--- src/rtl/register_tree_pq.sv ---
// Register-tree priority queue: every node holds {valid, key, tag}, and a two-pass
// compare-swap sweep re-settles the heap after each accepted enqueue/dequeue/replace.
module register_tree_pq #(
    parameter int QUEUE_SIZE = 15,
    parameter int KEY_WIDTH  = 16,
    parameter int TAG_WIDTH  = 8,
    parameter int MIN_HEAP   = 0,
    parameter int ENQ_ENA    = 1
) (
    input  logic                             i_CLK,
    input  logic                             i_RST,
    input  logic                             i_wrt,
    input  logic                             i_read,
    input  logic [KEY_WIDTH-1:0]             i_key,
    input  logic [TAG_WIDTH-1:0]             i_tag,
    output logic                             o_ready,
    output logic                             o_valid,
    output logic [KEY_WIDTH-1:0]             o_key,
    output logic [TAG_WIDTH-1:0]             o_tag,
    output logic [$clog2(QUEUE_SIZE+1)-1:0]  o_count,
    output logic                             o_full,
    output logic                             o_empty,
    output logic                             o_err
);
    localparam int TREE_DEPTH = $clog2(QUEUE_SIZE + 1);
    localparam int NODES      = (1 << TREE_DEPTH) - 1;
    localparam int IW         = (NODES > 1) ? $clog2(NODES) : 1;
    localparam int CW         = TREE_DEPTH;
    localparam logic [CW-1:0] FULL_CNT = CW'(QUEUE_SIZE);

    logic [KEY_WIDTH-1:0] key_q [NODES];
    logic [TAG_WIDTH-1:0] tag_q [NODES];
    logic [NODES-1:0]     vld_q;
    logic [CW-1:0]        cnt_q;
    logic                 dirty_q;
    logic                 err_q;

    logic [KEY_WIDTH-1:0] key_s [NODES];
    logic [TAG_WIDTH-1:0] tag_s [NODES];
    logic [NODES-1:0]     vld_s;
    logic                 swapped;
    logic [IW-1:0]        p_i, l_i, r_i, c_i;
    logic [KEY_WIDTH-1:0] t_key;
    logic [TAG_WIDTH-1:0] t_tag;
    logic                 t_vld;
    logic [IW-1:0]        free_idx;

    logic accept, do_rep, do_deq, do_enq;

    // A valid node outranks an invalid one; equal keys never outrank each other.
    function automatic logic outranks(input logic va, input logic [KEY_WIDTH-1:0] ka,
                                      input logic vb, input logic [KEY_WIDTH-1:0] kb);
        if (!va) return 1'b0;
        if (!vb) return 1'b1;
        return (MIN_HEAP != 0) ? (ka < kb) : (ka > kb);
    endfunction

    // Pass 0 handles parents on even levels, pass 1 odd levels, chained combinationally.
    always_comb begin
        key_s   = key_q;
        tag_s   = tag_q;
        vld_s   = vld_q;
        swapped = 1'b0;
        p_i     = '0;
        l_i     = '0;
        r_i     = '0;
        c_i     = '0;
        t_key   = '0;
        t_tag   = '0;
        t_vld   = 1'b0;
        for (int unsigned pass = 0; pass < 2; pass++) begin
            for (int unsigned lvl = pass; lvl + 1 < TREE_DEPTH; lvl += 2) begin
                for (int unsigned p = (1 << lvl) - 1; p < (1 << (lvl + 1)) - 1; p++) begin
                    p_i = IW'(p);
                    l_i = IW'(2 * p + 1);
                    r_i = IW'(2 * p + 2);
                    c_i = outranks(vld_s[r_i], key_s[r_i], vld_s[l_i], key_s[l_i]) ? r_i : l_i;
                    if (outranks(vld_s[c_i], key_s[c_i], vld_s[p_i], key_s[p_i])) begin
                        t_key        = key_s[p_i];
                        t_tag        = tag_s[p_i];
                        t_vld        = vld_s[p_i];
                        key_s[p_i]   = key_s[c_i];
                        tag_s[p_i]   = tag_s[c_i];
                        vld_s[p_i]   = vld_s[c_i];
                        key_s[c_i]   = t_key;
                        tag_s[c_i]   = t_tag;
                        vld_s[c_i]   = t_vld;
                        swapped      = 1'b1;
                    end
                end
            end
        end
    end

    always_comb begin
        free_idx = '0;
        for (int unsigned j = NODES; j > 0; j--) begin
            if (!vld_q[IW'(j - 1)]) free_idx = IW'(j - 1);
        end
    end

    assign accept = !dirty_q && (i_wrt || i_read);
    assign do_rep = i_wrt && i_read;
    assign do_deq = i_read && !i_wrt;
    assign do_enq = i_wrt && !i_read && (ENQ_ENA != 0);

    always_ff @(posedge i_CLK) begin
        if (i_RST) begin
            key_q   <= '{default: '0};
            tag_q   <= '{default: '0};
            vld_q   <= '0;
            cnt_q   <= '0;
            dirty_q <= 1'b0;
            err_q   <= 1'b0;
        end else begin
            err_q <= 1'b0;
            if (accept) begin
                if (do_rep) begin
                    key_q[0] <= i_key;
                    tag_q[0] <= i_tag;
                    vld_q[0] <= 1'b1;
                    if (cnt_q == '0) cnt_q <= CW'(1);
                    dirty_q  <= 1'b1;
                end else if (do_deq) begin
                    if (cnt_q == '0) begin
                        err_q <= 1'b1;
                    end else begin
                        key_q[0] <= '0;
                        tag_q[0] <= '0;
                        vld_q[0] <= 1'b0;
                        cnt_q    <= cnt_q - 1'b1;
                        dirty_q  <= 1'b1;
                    end
                end else if (do_enq) begin
                    if (cnt_q == FULL_CNT) begin
                        err_q <= 1'b1;
                    end else begin
                        key_q[free_idx] <= i_key;
                        tag_q[free_idx] <= i_tag;
                        vld_q[free_idx] <= 1'b1;
                        cnt_q           <= cnt_q + 1'b1;
                        dirty_q         <= 1'b1;
                    end
                end
            end else if (dirty_q) begin
                key_q <= key_s;
                tag_q <= tag_s;
                vld_q <= vld_s;
                if (!swapped) dirty_q <= 1'b0;
            end
        end
    end

    assign o_ready = !dirty_q;
    assign o_valid = vld_q[0];
    assign o_key   = vld_q[0] ? key_q[0] : '0;
    assign o_tag   = vld_q[0] ? tag_q[0] : '0;
    assign o_count = cnt_q;
    assign o_full  = (cnt_q == FULL_CNT);
    assign o_empty = (cnt_q == '0);
    assign o_err   = err_q;

endmodule
--- config.mk ---
export PLATFORM = asap7
export DESIGN_NAME = register_tree_pq
export DESIGN_NICKNAME = d
export VERILOG_FILES = /design/src/rtl/register_tree_pq.sv
export SDC_FILE = /design/constraint.sdc
export NUM_CORES = 2
export LEC_CHECK = 0
export BUFFER_PORTS_ARGS = -buffer_cell BUFx2_ASAP7_75t_R
export CORE_UTILIZATION = 41
export CORNER = WC
export CTS_CLUSTER_SIZE = 12
export DETAILED_ROUTE_END_ITERATION = 8
export PLACE_DENSITY_LB_ADDON = 0.1
export SLEW_MARGIN = 30
export SYNTH_ARGS = -nofsm -noshare
export SYNTH_HDL_FRONTEND = slang
export SYNTH_SLANG_ARGS = --single-unit
export TNS_END_PERCENT = 5
--- constraint.sdc ---
# times in ps, capacitances in fF
create_clock -name i_CLK -period 2000 [get_ports i_CLK]
set_input_delay 200 -clock i_CLK [delete_from_list [all_inputs] [get_ports i_CLK]]
set_output_delay 200 -clock i_CLK [all_outputs]
set_load 1 [all_outputs]
# Word-level counts from Yosys, hierarchy flattened
# Index checks and enable logic that the tools add are counted.
dict set report word_totals {
  reg_bits 381
  in_bits 28
}
dict set report classes {
  addsub 2
  n_lt_le_gt_ge 46
  n_eq_ne 11
  mux 308
  n_bitwise 10
  reduce_logical 32
}
# operator count
set ops {}
lappend ops {{$mux 240} 11}
lappend ops {{$bwmux 240} 8}
lappend ops {{$mux 120} 11}
lappend ops {{$bwmux 120} 8}
lappend ops {{$demux 16 s4} 8}
lappend ops {{$bmux 16 s4} 7}
lappend ops {{$mux 224} 2}
lappend ops {{$mux 16} 26}
lappend ops {{$demux 8 s4} 8}
lappend ops {{$bmux 8 s4} 7}
lappend ops {{$gt 16x16->1} 14}
lappend ops {{$mux 112} 2}
lappend ops {{$mux 8} 26}
lappend ops {{$mux 15} 11}
lappend ops {{$mux 1} 121}
lappend ops {{$bwmux 15} 7}
lappend ops {{$mux 4} 22}
lappend ops {{$ge 5x5->1 const B} 8}
lappend ops {{$lt 5x1->1 const B} 8}
lappend ops {{$demux 1 s4} 8}
lappend ops {{$bmux 1 s4} 7}
lappend ops {{$mux 14} 2}
lappend ops {{$lt 4x5->1 const B} 5}
lappend ops {{$not 4->5} 5}
lappend ops {{31 further kinds} 67}

# Depth between registers and ports, before layout
dict set report logic_depth {
  word_depth 94
  ltp_mapped 37
  depth_no_buf 26
}

# Worst setup path before layout
# Ideal clock, no wire load.
dict set report synth_path {
  path_type {flip-flop to flip-flop}
  startpoint {register key_q[55] (netlist name)}
  endpoint {register key_q[206] (netlist name)}
  setup_time_ps 29.9
  arrival_time_ps 1643.2
  t_required_ps 1970.1
  path_slack_ps 326.9
  stages_incl_launch_ff 32
  period_less_slack_ps 1673.1
  path_cell_list {DFFHQNx1 -> XNOR2x2 -> OA211x2 -> OA211x2 -> AO221x1 -> AO211x2 -> NAND2x1 -> BUFx3 -> AO21x1 -> XNOR2x2 -> AO31x2 -> AOI21x1 -> BUFx3 -> AND3x1 -> AO211x2 -> NOR3x1 -> OR4x1 -> OR4x1 -> OR4x1 -> OA21x2 -> BUFx3 -> BUFx3 -> AO21x1 -> NAND3x1 -> AND5x1 -> AND4x1 -> AOI211x1 -> BUFx3 -> BUFx3 -> OR4x1 -> OA211x2 -> AOI21x1}
}
dict set report synth_via {
  elab_chain_len 87
}
# item line
set synth_lines {}
lappend synth_lines {{start, declared} 31} ;# logic [KEY_WIDTH-1:0] key_q [NODES];
lappend synth_lines {{start signal, assigned by index} 138} ;# key_q[free_idx] <= i_key;
lappend synth_lines {{start signal, assigned} 146} ;# key_q <= key_s;
lappend synth_lines {{branches (longest 84 deep; another with $gt 16x16->1)} n/a}
lappend synth_lines {{$mux 240 (*)} 78} ;# if (outranks(vld_s[c_i], key_s[c_i], vld_s[p_i], key_s[p_i])) begin
lappend synth_lines {{$mux 240 (*)} 145} ;# end else if (dirty_q) begin
lappend synth_lines {{$mux 240 (*)} 117} ;# if (accept) begin
# Mark *: on every way between the ends. The select of a mux whose other input is x is not followed.
# A chain may end at the register's enable or synchronous reset.

# Worst setup path in the final report
dict set report layout_path {
  startpoint {register key_q[95] (netlist name)}
  endpoint {register tag_q[111] (netlist name)}
}
dict set report layout_via {
  elab_chain_len 87
}
# item line
set layout_lines {}
lappend layout_lines {{branches (longest 84 deep; another with $gt 16x16->1)} n/a}
lappend layout_lines {{$mux 120 (*)} 78}
lappend layout_lines {{$mux 120 (*)} 145}
lappend layout_lines {{$mux 120 (*)} 117}
lappend layout_lines {{end signal, assigned by index} 139} ;# tag_q[free_idx] <= i_tag;
lappend layout_lines {{end signal, assigned} 147} ;# tag_q <= tag_s;
lappend layout_lines {{end, declared} 32} ;# logic [TAG_WIDTH-1:0] tag_q [NODES];
# Marks and branches as above.

==> results_dict.tcl <==
set metrics [dict create \
    die_w_um 38.5 \
    finalNetCount 4427 \
    fin_setup_tns_ps 0 \
    clock-sinks 381 \
    fillers 6747 \
    fin_cells 4746 \
    die-area_um2 1480 \
    overflow 0 \
    multi_input_area_um2 380 \
    startpoint_type "register" \
    drc 0 \
    drt-total-wl_um 19900 \
    post-route-min-period_ps 1954 \
    synth_area_leaders "DFFHQNx1, OA211x2, BUFx2" \
    clock_latency_ps 138 \
    synth_nets 4661 \
    clk_path_buf_depth 3 \
    clk_pin_slew_ps 17 \
    synth_top_area_share_pct 20.3 \
    register_area_um2 111 \
    htreeDepth 2 \
    power.leakage_nw 6720 \
    holdBufCountCts 0 \
    synth_seq_cells 381 \
    grt_max_degree 85 \
    area_delta_synth_final_pct 1.57 \
    drt_first_pass_iters 5 \
    synth_top_cell_by_area "DFFHQNx1" \
    num_antenna_cells 0 \
    power_density_nw_per_um2 2150 \
    ys_top_cells_by_count "BUFx2, OA211x2, DFFHQNx1, NAND2x1, AO21x1" \
    avgSynthCellArea_um2 0.118 \
    drive_above_1_share_pct 35.1 \
    max_stage_delay_ps 120 \
    fin_area_um2 555 \
    worst_path_most_repeated_cell "OAI21x1" \
    track_usage_pct 15.3 \
    synth-seq-area-share_pct 20.3 \
    numPortBuffers 60 \
    dp_cells 4665 \
    yosysMostFrequentCell "BUFx2" \
    crit_fanout 23 \
    final.period_utilization_pct 97.7 \
    hpwl_um 15000 \
    cp_data_arrival_time_ps 2071 \
    cts_buffers 37 \
    min_path_type "register to register" \
    rows 134 \
    syn-cell-area_um2 546 \
    initial_core_util_pct 41.4 \
    max_slew_margin_pct 28.3 \
    total_power_mw 1.20 \
    fp.dieH_um 38.5 \
    tritoncts "built" \
    cap_violations 0 \
    vias 47207 \
    m2_length_um 7850 \
    placedInstanceArea_um2 537 \
    ys_types 51 \
    grt_pass1_vias 38043 \
    cp_num_buf_inv 4 \
    rsz0062_at_grt "false" \
    routed-wl-m3_um 8860 \
    reg2reg_slack_ps 46 \
    crit_type "register to register" \
    grt_pass1_wl_um 27100 \
    finalMaxSlewViolations 0 \
    tightest_slew_ps 229 \
    wl_per_cell_um 4.18 \
    drtIter0Drc 1422 \
    antenna_left 0 \
    path_delay_family "simple AND/OR/NAND/NOR gates" \
    async_flop_share_pct 0 \
    coreArea_um2 1320 \
    netlist_instances 4632 \
    m4_length_um 2760 \
    irDropWorstVdd_mv 0.686 \
    status "finished, final reports clean" \
    gp_congestion 0.653 \
    finalClockSkew_ps 12.1 \
    drt-vias-per-instance 9.95 \
    setup_viol 0 \
    yosys_warnings 1 \
    critPathRequiredTime_ps 2116 \
    cts-root-buf "BUFx8" \
    io_pins 61 \
    finalHoldViolCount 0 \
    end_kind "register" \
    max_freq_mhz 512 \
    yosys_most_used_dff "DFFHQNx1" \
    crit_slowest_cell "DFFHQNx1" \
]
==> per-layer routing <==
metal  global-route usage [%]  vias to the layer above  part of all wire [%]
M7                          0                        -                     0
M4                       6.46                      259                    14
M5                       2.06                        9                   1.9
M1                          -                    16311                     -
M6                          0                        0                 0.030
M3                       28.6                     3754                    45
M2                       38.1                    26874                    40
==> per-stage QoR <==
step	hold slack (ps)	utilization (%)	setup WS, ps
floorplan	81.2	-	327
global placement	84.0	40.1	51.8
detailed placement	83.5	40.7	57.7
CTS	85.1	41.7	46.2
global route	88.2	42.1	11.6
finish	84.2	42.1	45.6
==> worst paths after layout <==
| check | from | to | depth (start not counted) |
|---|---|---|---|
| setup / recovery | key_q[95]$_SDFFE_PP0P_ | tag_q[111]$_SDFFE_PP0P_ | 30 |
| hold / removal | tag_q[50]$_SDFFE_PP0P_ | tag_q[50]$_SDFFE_PP0P_ | 1 |
| setup reg to reg | key_q[95]$_SDFFE_PP0P_ | tag_q[111]$_SDFFE_PP0P_ | 30 |
| hold reg to reg | tag_q[50]$_SDFFE_PP0P_ | tag_q[50]$_SDFFE_PP0P_ | 1 |
==> logic make-up (layout without fill, tap and decap cells) <==
logic type                 after synthesis  count (layout)  synth area share (%)
AOI/OAI and AO/OA                     1742            1742                  39.5
xor gates and xnor gates               134             134                  3.98
adders and majority gates               39              39                 0.950
buffers and inverters                  860             638                  10.2
DFF                                    381             381                  20.3
and+or+nand+nor                       1476            1476                  25.1
==> repair_timing <==
item                                    4_1_cts  5_1_grt
setup buffers                                 0        3
endpoints found under the setup margin        0       53
gates resized for setup                       0        1
==> sequential cells by signal, summed over array words and instances (netlist names) <==
register	count
dirty_q	1
tag_q	120
o_err	1
key_q	240
vld_q	15
o_count	4
==> cell type report <==
type,instances,share of cell area (%)
Sequential cell,381,20.0
Timing Repair Buffer,294,5.26
Clock buffer,51,2.20
Multi-Input combinational cell,3391,68.4
Tap cell,336,1.77
Inverter,293,2.32
==> placed cells by master (no fill, tap or decap), types with 40 or more instances in the layout <==
cell and count:
OR4x1 63, AOI211x1 184, AND3x1 208, OAI22x1 63, OA211x2 427, BUFx2 179, AND2x2 180, OR3x1 244
NOR2x1 140, AO22x1 40, AO221x1 95, AOI21x1 135, INVx1 291, OR2x2 121, AO21x1 354, AND4x1 46
NAND2x1 376, XNOR2x2 98, OA21x2 200, OAI21x1 76, DFFHQNx1 379
==> power breakdown <==
group,switching (mW),leakage (nW),internal (mW),total [mW]
combinational,0.399,5430,0.334,0.738
clock,0.0747,257,0.0976,0.173
sequential,0.0535,1030,0.230,0.285
Note: power is estimated with default switching activity, not from simulation.
